===== src/rtl/uart_rx_param.sv =====
// Oversampling UART receiver: 2-flop synchroniser, 3-sample majority vote, configurable
// data width, optional parity, 1/2 stop bits, break detection, config latched per frame.
module uart_rx_param #(
   parameter int DATA_WIDTH = 8,
   parameter int PRESCALE_W = 6
) (
   input  logic                  CLK,
   input  logic                  RST,
   input  logic                  RX_IN,
   input  logic                  Parity_en,
   input  logic                  Parity_type,
   input  logic                  Two_stop,
   input  logic [PRESCALE_W-1:0] Prescale,
   output logic [DATA_WIDTH-1:0] P_DATA,
   output logic                  DATA_VALID,
   output logic                  Parity_error,
   output logic                  Stop_error,
   output logic                  Break_det
);

   localparam int BW = (DATA_WIDTH > 1) ? $clog2(DATA_WIDTH) : 1;
   localparam logic [BW-1:0]         LAST_BIT = BW'(DATA_WIDTH - 1);
   localparam logic [BW-1:0]         BIT_ONE  = BW'(1);
   localparam logic [PRESCALE_W-1:0] ONE      = PRESCALE_W'(1);

   typedef enum logic [2:0] {
      S_IDLE, S_START, S_DATA, S_PARITY, S_STOP1, S_STOP2, S_DONE
   } state_e;

   state_e                  state_q;
   logic [1:0]              sync_q;
   logic [PRESCALE_W-1:0]   edge_q, presc_q;
   logic [BW-1:0]           bit_q;
   logic [DATA_WIDTH-1:0]   data_q, p_data_q;
   logic                    smp0_q, smp1_q;
   logic                    pen_q, ptype_q, two_q;
   logic                    err_p_q, err_s_q, pvote_q, armed_q;
   logic                    dv_q, pe_q, se_q, bk_q;

   logic                    rx_s, vote, at_mid, at_end, brk;
   logic [PRESCALE_W-1:0]   half, half_m1, half_p1, last, edge_d;

   assign rx_s    = sync_q[1];
   assign half    = presc_q >> 1;
   assign half_m1 = half - ONE;
   assign half_p1 = half + ONE;
   assign last    = presc_q - ONE;
   assign at_mid  = (edge_q == half_p1);
   assign at_end  = (edge_q == last);
   assign edge_d  = at_end ? '0 : edge_q + ONE;
   // Third sample is the live synchronised bit, so the vote resolves on the mid+1 cycle.
   assign vote    = (smp0_q & smp1_q) | (smp0_q & rx_s) | (smp1_q & rx_s);
   assign brk     = (data_q == '0) & err_s_q & (!pvote_q | !pen_q);

   assign P_DATA       = p_data_q;
   assign DATA_VALID   = dv_q;
   assign Parity_error = pe_q;
   assign Stop_error   = se_q;
   assign Break_det    = bk_q;

   always_ff @(posedge CLK or posedge RST) begin
      if (RST) begin
         state_q  <= S_IDLE;
         sync_q   <= 2'b11;
         edge_q   <= '0;
         presc_q  <= '0;
         bit_q    <= '0;
         data_q   <= '0;
         p_data_q <= '0;
         smp0_q   <= 1'b1;
         smp1_q   <= 1'b1;
         pen_q    <= 1'b0;
         ptype_q  <= 1'b0;
         two_q    <= 1'b0;
         err_p_q  <= 1'b0;
         err_s_q  <= 1'b0;
         pvote_q  <= 1'b0;
         armed_q  <= 1'b1;
         dv_q     <= 1'b0;
         pe_q     <= 1'b0;
         se_q     <= 1'b0;
         bk_q     <= 1'b0;
      end else begin
         sync_q <= {sync_q[0], RX_IN};
         dv_q   <= 1'b0;
         pe_q   <= 1'b0;
         se_q   <= 1'b0;
         bk_q   <= 1'b0;
         if (state_q != S_IDLE) edge_q <= edge_d;
         if (edge_q == half_m1) smp0_q <= rx_s;
         if (edge_q == half)    smp1_q <= rx_s;
         case (state_q)
            S_IDLE: begin
               // After a break the line must be seen high before a new start is accepted.
               if (rx_s) armed_q <= 1'b1;
               else if (armed_q) begin
                  state_q <= S_START;
                  edge_q  <= '0;
                  pen_q   <= Parity_en;
                  ptype_q <= Parity_type;
                  two_q   <= Two_stop;
                  presc_q <= Prescale;
                  err_p_q <= 1'b0;
                  err_s_q <= 1'b0;
                  pvote_q <= 1'b0;
               end
            end
            S_START: begin
               if (at_mid && vote) state_q <= S_IDLE;
               else if (at_end) begin
                  state_q <= S_DATA;
                  bit_q   <= '0;
               end
            end
            S_DATA: begin
               if (at_mid) data_q[bit_q] <= vote;
               if (at_end) begin
                  if (bit_q == LAST_BIT) state_q <= pen_q ? S_PARITY : S_STOP1;
                  else bit_q <= bit_q + BIT_ONE;
               end
            end
            S_PARITY: begin
               if (at_mid) begin
                  pvote_q <= vote;
                  err_p_q <= vote ^ (^data_q) ^ ptype_q;
               end
               if (at_end) state_q <= S_STOP1;
            end
            S_STOP1: begin
               if (at_mid) begin
                  err_s_q <= !vote;
                  if (!two_q) state_q <= S_DONE;
               end else if (at_end && two_q) state_q <= S_STOP2;
            end
            S_STOP2: begin
               if (at_mid) begin
                  err_s_q <= err_s_q | !vote;
                  state_q <= S_DONE;
               end
            end
            S_DONE: begin
               state_q <= S_IDLE;
               dv_q    <= !err_p_q & !err_s_q;
               pe_q    <= err_p_q;
               se_q    <= err_s_q;
               bk_q    <= brk;
               if (brk) armed_q <= 1'b0;
               if (!err_p_q && !err_s_q) p_data_q <= data_q;
            end
            default: state_q <= S_IDLE;
         endcase
      end
   end

endmodule

===== config.mk =====
export PLATFORM = ihp-sg13g2
export DESIGN_NAME = uart_rx_param
export DESIGN_NICKNAME = d
export VERILOG_FILES = /design/src/rtl/uart_rx_param.sv
export SDC_FILE = /design/constraint.sdc
export NUM_CORES = 1
export LEC_CHECK = 0
export ABC_CLOCK_PERIOD_IN_PS = 3550
export BUFFER_PORTS_ARGS = -buffer_cell sg13g2_buf_4
export CAP_MARGIN = 25
export CORE_MARGIN = 20
export CORE_UTILIZATION = 29
export CTS_CLUSTER_DIAMETER = 150
export CTS_CLUSTER_SIZE = 5
export DETAILED_ROUTE_END_ITERATION = 6
export GPL_TIMING_DRIVEN = 0
export SYNTH_ARGS = -nofsm -noshare
export SYNTH_HDL_FRONTEND = slang
export SYNTH_SLANG_ARGS = --single-unit

===== constraint.sdc =====
create_clock -name CLK -period 3.55 [get_ports CLK]
set_input_delay 0.5325 -clock CLK [delete_from_list [all_inputs] [get_ports CLK]]
set_output_delay 0.5325 -clock CLK [all_outputs]
set_load 0.03 [all_outputs]

* Word-level counts from Yosys, hierarchy flattened
Index checks and enable logic that the tools add are counted.
** Storage, ports and cells
- Register bits :: 49
- Input port bits :: 12
- Output and inout port bits :: 12
- Logic and storage cells :: 134
** Operators by class
- Reduce and logical (&&, ||, !) cells :: 25
- Muxes and demuxes :: 42
- Bitwise logic cells :: 13
- Order comparisons :: 2
- Equality and inequality tests :: 27
- Add/subtract/negate cells :: 5
** Operator list (count)
- $mux 3 :: 16
- $mux 6 :: 5
- $ne 2x2->1 const B :: 13
- $eq 6x6->1 :: 3
- $pmux 3 s6 :: 1
- $mux 1 :: 13
- $eq 3x3->1 const B :: 4
- $reduce_and 5->1 :: 2
- $ne 3x3->1 const B :: 3
- $reduce_and 9->1 :: 1
- $bwmux 8 :: 1
- $logic_not 8->1 :: 1
- $reduce_xor 8->1 :: 1
- $add 5x1->6 const B :: 1
- $add 6x1->6 const B :: 1
- $and 1x1->1 :: 6
- $eq 3x2->1 const B :: 2
- $eq 6x5->1 :: 1
- $pmux 1 s2 :: 3
- $pmux 3 s2 :: 1
- $reduce_and 3->1 :: 2
- $reduce_bool 2->1 :: 3
- $reduce_bool 3->1 :: 2
- $sub 5x1->6 const B :: 1
- other kinds (15) :: 27

* Longest topological paths before layout
Gate-level depths: netlist of run 1.
- Word-level depth :: 7
- Depth in mapped cells :: 8

* Worst setup path after synthesis of run 1
OpenSTA, ideal clock, no wires.
- Kind :: flip-flop to flip-flop
- Start :: register presc_q[3]
- End :: register state_q[1]
- Stages on the path, launching flop included :: 9
- Setup slack :: 2055 ps
- Clock period less this slack :: 1495 ps
- Arrival time :: 1376 ps
- Setup time :: 119 ps
- Data required time :: 3431 ps
- Cell sequence :: dfrbpq_1 buf_4 nor4_2 nand3_1 a221oi_1 nand2_2 or3_1 a21o_1 mux2_1
** On the way
- Cells in the longest elaborated chain, start to end :: 5
** Ends and longest elaborated chain
- from (decl) :: line 32 : logic [PRESCALE_W-1:0] edge_q, presc_q;
- from (signal assigned) :: line 102 : presc_q <= Prescale;
- $sub 6x1->6 / $add 5x1->6 (equally long branches) :: line 47, 46
- $eq 6x6->1 (on tied branches) :: line 49, 48
- $logic_and 1x1->1 (on tied branches) :: line 133, 109
- $ne 3x3->1 (no line) / $mux 3 (equally long branches)
- $reduce_and 9->1 (no line) / $pmux 3 s6 (equally long branches)
- to (signal assigned) :: line 118 : if (bit_q == LAST_BIT) state_q <= pen_q ? S_PARITY : S_STOP1;
- to (decl) :: line 30 : state_e state_q;
Several ways; a longest one is shown, not always the timed one.
A chain may end at the register's enable or synchronous reset.

* Worst setup path after layout of run 1
Same ends and word-level chain as after synthesis.

==> qor.yml, run 1 <==
slowest_stage: "a221oi_1"
htree_levels: 3
syn-num-nets: 296
status: "complete, no violations"
layout.nets: 348
place_congestion: 0.468
die_x_um: 170
worst_slack_ns: 1.61
fillers: 1064
total_power_mw: 1.92
route.detailed.drc: 0
drt-metal2-wl_um: 4450
dp_hpwl_um: 6580
startpoint_type: "flop"
synth-seq-cells: 49
grt_max_degree: 9
r2r_slack_ns: 1.61
p_int_mw: 1.34
synth_area_um2: 4910
p_clk_share_pct: 11.7
timing_hold_violations_final: 0
path_class: "reg2reg"
numCtsBuffers: 9
io_buffers: 23
yosysWarnings: 1
regArea_um2: 2400
final_common_cell: "dfrbpq_1"
seq_area_frac_synth_pct: 48.9
wl_metal4_um: 153
max_freq_mhz: 515
endpoint_kind: "flop"
grtUsageTotal_pct: 4.24
routed_via_density: 6.25
worstPathMaxFanout: 8
pwr-share-comb_pct: 35.9
row_count: 33
top_layer_used: "Metal4"
multi_input_area_um2: 2310
start_util_pct: 30.4
grt_pass1_wl_um: 14100
yosys-top-cells-area: "dfrbpq_1 49%, mux2_1 11%, xnor2_1 4.7%"
wl_metal3_um: 3850
cts.sinks: 49
final.min_clock_period_ns: 1.94
grt-ovfl-total: 0
wl_per_cell_um: 24.8
layout_common_cells: "49 x dfrbpq_1, 33 x buf_4, 30 x mux2_1, 29 x buf_1, 28 x nand2_1"
vias: 2132
coreArea_um2: 16200
postRouteAntennaNets: 0
cts-resized-gates: 0
die_y_um: 170
io_pins: 24
leakagePower_nw: 685
syn-mean-instance-area_um2: 17.3
clk_pin_slew_ns: 0.05
cts-root-buf: "buf_4"
syn_to_final_growth_pct: 12.9
p_sw_mw: 0.583
synth_cells: 284
antenna_found_initial: 0
holdBufCountCts: 0
swShare_pct: 30.3
crit_arrival_ns: 2.06
finalCritPeriodShare_pct: 54.7
crit_required_ns: 3.67
worst_pin_slew_ns: 0.372
ir_drop_uv: 2600
setup_viol: 0
relSlewSlack_pct: 85.2
drive_above_1_share_pct: 11.7
post-cts-setup-buffers: 0
ys.flop_type: "dfrbpq_1"
n_tap_cell: 0
grt_pass1_vias: 2252
firstDrtPassIters: 4
die-area_um2: 28900
max_stage_delay_ns: 0.36
cts_buffer_depth: 2
fin_skew_ns: 0.00621
finalSetupTns_ns: 0
antenna_cells: 0
yosysUniqueCellTypes: 31
cp_top_family: "simple AND/OR/NAND/NOR gates"
preCtsSetupSlack_ns: 1.64
drv_fanout: 0
synth_top_cell_area_share_pct: 48.9
hp-class: "reg2reg"
maxCapViolCount: 0
drt_iter0_markers: 113
critPathBufInv: 2
report.final.slew_viol_count: 0
cp_cell_sequence: "buf_4 -> buf_1 -> nor4_2 -> nand3_1 -> a221oi_1 -> nand2_2 -> or3_1 -> a21o_1 -> mux2_1"
pwr_density_cell_nw_per_um2: 347
synth_top_area_cell: "dfrbpq_1"
rsz0062_at_grt: "false"
clock_latency_ns: 0.23
routed_wl_um: 8450
cts_tree: "built"
power_frac_seq_pct: 52.5
layer usage:
layer	track usage, %	vias to the layer above
Metal1	-	1132
Metal2	10.7	970
Metal3	6.77	30
Metal4	0	0
Metal5	0	-
worst paths after layout:
| kind | end | cells past startpoint | start |
|---|---|---|---|
| hold reg to reg | sync_q[1]$_DFF_PP1_ | 0 | sync_q[0]$_DFF_PP1_ |
| hold / removal | sync_q[1]$_DFF_PP1_ | 0 | sync_q[0]$_DFF_PP1_ |
| setup / recovery | state_q[1]$_DFFE_PP0P_ | 9 | presc_q[3]$_DFFE_PP0P_ |
| min in group asynchronous | state_q[2]$_DFFE_PP0P_ | 3 | RST |
| max in group asynchronous | P_DATA[3]$_DFFE_PP0P_ | 6 | RST |
| setup reg to reg | state_q[1]$_DFFE_PP0P_ | 9 | presc_q[3]$_DFFE_PP0P_ |
state kept, by name, summed over array words and instances (netlist names):
| name | cells |
|---|---|
| armed_q | 1 |
| ptype_q | 1 |
| state_q | 3 |
| P_DATA | 8 |
| presc_q | 6 |
| pen_q | 1 |
| pvote_q | 1 |
| Stop_error | 1 |
| bit_q | 3 |
| two_q | 1 |
| Parity_error | 1 |
| err_p_q | 1 |
| data_q | 8 |
| sync_q | 2 |
| smp0_q | 1 |
| err_s_q | 1 |
| edge_q | 6 |
| smp1_q | 1 |
| Break_det | 1 |
| DATA_VALID | 1 |
per-stage QoR:
| step | hold WS, ns | util, % | cells | area (um2) |
|---|---|---|---|---|
| after floorplan | 0.184 | - | 284 | 4910 |
| after global placement | 0.188 | 32.4 | 307 | 5250 |
| after detailed placement | 0.193 | 33.3 | 325 | 5380 |
| after CTS | 0.207 | 34.3 | 341 | 5540 |
| after global routing | 0.210 | 34.3 | 341 | 5540 |
| final | 0.206 | 34.3 | 341 | 5540 |
cells in the mapped netlist, drive strengths merged (7+ instances only):
| master | n |
|---|---|
| mux2 | 30 |
| o21ai | 24 |
| dfrbpq | 49 |
| nand2b | 8 |
| nor2 | 12 |
| nand2 | 29 |
| xor2 | 7 |
| buf | 12 |
| inv | 19 |
| xnor2 | 16 |
| a21oi | 14 |
| nand3 | 12 |
kinds of logic (layout without fill, tap and decap cells):
family | after synthesis | count (layout) | synth area share (%)
buffers and inverters | 31 | 88 | 4.03
muxes | 30 | 30 | 11.1
xor gates and xnor gates | 23 | 23 | 6.80
DFF | 49 | 49 | 48.9
and+or+nand+nor | 97 | 97 | 18.1
AOI/OAI and AO/OA | 54 | 54 | 11.1
power groups by stage:
stage	logic [mW]	clock network [mW]	registers, mW
3_5_place_dp	0.682	0	1.02
4_1_cts	0.688	0.233	1.01
3_3_place_gp	0.643	0	1.02
2_1_floorplan	0.530	0	1.00
5_1_grt	0.765	0.254	1.02
6_report	0.689	0.224	1.01
final cells by class:
type,count,area share [%]
clock inverter,7,0.687
inverter,19,1.87
sequential,49,43.3
multi-input combinational,204,41.7
clock buffer,9,2.36
timing repair buffer,41,8.38
buffer,12,1.70
(Power assumes the default switching activity.)
==> inputs of run 2 (changes only) <==
--- a/config.mk
+++ b/config.mk
@@ -5,7 +5,8 @@
 export SDC_FILE = /design/constraint.sdc
 export NUM_CORES = 1
 export LEC_CHECK = 0
-export ABC_CLOCK_PERIOD_IN_PS = 3550
+export ABC_AREA = 1
+export ABC_CLOCK_PERIOD_IN_PS = 2000
 export BUFFER_PORTS_ARGS = -buffer_cell sg13g2_buf_4
 export CAP_MARGIN = 25
 export CORE_MARGIN = 20
==> constraint.sdc (replaced) <==
create_clock -name CLK -period 2 [get_ports CLK]
set_input_delay 0.3 -clock CLK [delete_from_list [all_inputs] [get_ports CLK]]
set_output_delay 0.3 -clock CLK [all_outputs]
set_load 0.03 [all_outputs]
==> run 2 against run 1 <==
Final cell count increased by 11%. Wire length increased by 0.31%. Register-to-register slack got worse by 1.1 ns.
==> qor.yml, run 2 <==
status: "complete, no violations"
ir_drop_uv: 9830  # +280%
seq_area_frac_synth_pct: 49.7  # +0.82 points
grt_pass1_wl_um: 13800  # -1.9%
drt-metal2-wl_um: 4380  # -1.6%
wl_per_cell_um: 22.4  # -9.5%
syn_to_final_growth_pct: 12.1
grt_max_degree: 9  # unchanged
firstDrtPassIters: 5  # +1
vias: 2260  # +6.0%
hold_end: "sync_q[0]$_DFF_PP1_"
holdBufCountCts: 0  # unchanged
r2r-start: "presc_q[1]$_DFFE_PP0P_"
io_pins: 24  # unchanged
layout.nets: 385  # +11%
yosysUniqueCellTypes: 24  # -23%
yosys-top-cells-area: "dfrbpq_1 50%, nand2_1 9.2%, nor2_1 6.0%"
synth-seq-cells: 49  # unchanged
dp_hpwl_um: 6730  # +2.3%
r2r_slack_ns: 0.52  # -1.09 ns
numCtsBuffers: 9  # unchanged
ys.flop_type: "dfrbpq_1"
max_freq_mhz: 675  # +31%
routed_via_density: 5.98  # -4.4%
worstReg2RegEnd: "data_q[4]$_DFFE_PP0P_"
worstPathMaxFanout: 6  # -2
final_common_cell: "nand2_1"
synth_area_um2: 4830  # -1.7%
finalCritPeriodShare_pct: 74.0  # +19 points
antenna_found_initial: 0  # unchanged
synth.most_common_cell: "nand2_1"
rsz0062_at_grt: "false"
fin_skew_ns: 0.00756  # +0.00135 ns
min-delay-start: "RX_IN"
stdcell_area_um2: 5410  # -2.4%
post-cts-setup-buffers: 0  # unchanged
report.final.slew_viol_count: 0  # unchanged
crit_required_ns: 2.10  # -1.57 ns
antenna_cells: 0  # unchanged
io_buffers: 23  # unchanged
layout_common_cells: "61 x nand2_1, 49 x dfrbpq_1, 48 x inv_1, 40 x nor2_1, 32 x buf_4"
path_class: "reg2reg"
grtUsageTotal_pct: 4.25  # +0.012 points
preCtsSetupSlack_ns: 0.520  # -1.12 ns
timing_hold_violations_final: 0  # unchanged
relSlewSlack_pct: 88.4  # +3.2 points
grt-ovfl-total: 0  # unchanged
endpoint_kind: "flop"
synth_commonest_cells: "61 x nand2_1, 49 x dfrbpq_1, 41 x inv_1"
syn-num-nets: 340  # +15%
row_count: 33  # unchanged
cts-resized-gates: 0  # unchanged
clock_latency_ns: 0.24  # about the same
wl_metal3_um: 3800  # -1.4%
cts.sinks: 49  # unchanged
die-area_um2: 28600  # -1.3%
synth_cells: 328  # +15%
cp_cell_sequence: "nand2_1 -> inv_1 -> nand2_2 -> nor2_1 -> nand2_1 -> o21ai_1 -> nand2_2 -> nor2b_1 -> nand3_1 -> o21ai_1"
worst_pin_slew_ns: 0.291  # -0.0815 ns
wl_metal4_um: 302  # +97%
grt_pass1_vias: 2231  # -0.93%
drv_fanout: 0  # unchanged
whs_path_depth: 2  # +2
final.min_clock_period_ns: 1.48  # -0.460 ns
r2r_cells: 10  # +1
die_x_um: 169  # -0.64%
cts_buffer_depth: 2  # unchanged
fin_cells: 378  # +11%
n_tap_cell: 0  # unchanged
leakagePower_nw: 683  # -0.29%
placed_cells: 362  # +11%
startpoint_type: "flop"
start_util_pct: 30.1  # -0.28 points
setup_viol: 0  # unchanged
syn-mean-instance-area_um2: 14.7  # -15%
crit_arrival_ns: 1.58  # -0.48 ns
synth_top_area_cell: "dfrbpq_1"
max_stage_delay_ns: 0.27  # -0.09 ns
place_congestion: 0.460  # -1.8%
finalSetupTns_ns: 0  # unchanged
dpl_cell_area_um2: 5240  # -2.5%
clk_pin_slew_ns: 0.05  # about the same
slowest_stage: "dfrbpq_1"
postRouteAntennaNets: 0  # unchanged
yosysWarnings: 1  # unchanged
fillers: 1070  # +0.56%
drive_above_1_share_pct: 13.0  # +1.2 points
routed_wl_um: 8480  # +0.31%
coreArea_um2: 16000  # -0.74%
cts-root-buf: "buf_4"
hp-class: "in2reg"
route.detailed.drc: 0  # unchanged
cts_tree: "built"
htree_levels: 3  # unchanged
pwr_density_cell_nw_per_um2: 600  # +73%
die_y_um: 169  # -0.64%
synth_top_cell_area_share_pct: 49.7  # +0.82 points
drt_iter0_markers: 112  # -0.88%
maxCapViolCount: 0  # unchanged
worst_slack_ns: 0.519  # -1.09 ns
## run 2: final cells by class
| class | instances | area, um2 | share of cell area [%] |
|---|---|---|---|
| flip-flops and latches | 49 | 2400 | 44.4 |
| clock buffers | 9 | 131 | 2.41 |
| multi-input cells | 235 | 2180 | 40.3 |
| inverters | 42 | 234 | 4.32 |
| clock inverters | 7 | 38.1 | 0.704 |
| plain buffers | 2 | 14.5 | 0.268 |
| repair buffers | 34 | 414 | 7.64 |
## run 2: how the worst max path moves through the flow
| stage | startpoint | endpoint | slack, ns |
|---|---|---|---|
| 6_report | presc_q[1]$_DFFE_PP0P_ | data_q[4]$_DFFE_PP0P_ | 0.52 |
| 5_1_grt | presc_q[1]$_DFFE_PP0P_ | data_q[4]$_DFFE_PP0P_ | 0.29 |
| 4_1_cts | presc_q[1]$_DFFE_PP0P_ | state_q[2]$_DFFE_PP0P_ | 0.50 |
| 3_5_place_dp | state_q[0]$_DFFE_PP0P_ | presc_q[5]$_DFFE_PP0P_ | 0.52 |
| 3_3_place_gp | RST | bit_q[1]$_DFFE_PP0P_ | 0.25 |
| 2_1_floorplan | RST | Break_det$_DFF_PP0_ | 0.64 |
## run 2: per-layer routing
metal	up-vias	part of all wire, %	global-route usage, %
Metal3	59	45	6.53
Metal1	1195	-	-
Metal2	1006	52	10.9
Metal4	0	3.6	0.161
Metal5	-	0	0
## run 2: kinds of logic (layout without fill, tap and decap cells)
family | Yosys count | count (layout) | synth area share (%)
compound gates | 46 | 46 | 8.75
xor+xnor | 19 | 19 | 5.71
buf+inv | 44 | 94 | 5.15
flops | 49 | 49 | 49.7
mux | 9 | 9 | 3.42
simple gates | 161 | 161 | 27.3
## run 2: through the flow
stage / hold WS (ns) / total power, mW / util [%]
finish: 0.185 / 3.25 / 33.7
global placement: 0.185 / 2.80 / 32.2
CTS: 0.171 / 3.27 / 33.7
global route: 0.167 / 3.45 / 33.7
floorplan: 0.184 / 2.58 / -
detailed placement: 0.184 / 2.86 / 32.7
## run 2: critical path, delay by kind of cell (launching register included)
family | cells | cell delay [ns]
buffers and inverters | 1 | 0.07
DFF | 1 | 0.27
and+or+nand+nor | 7 | 0.79
AOI/OAI and AO/OA | 2 | 0.20
## run 2: report_power, final
part / switching (mW) / internal (mW) / total (mW)
clock: 0.230 / 0.177 / 0.407
sequential: 0.142 / 1.65 / 1.79
combinational: 0.652 / 0.402 / 1.05
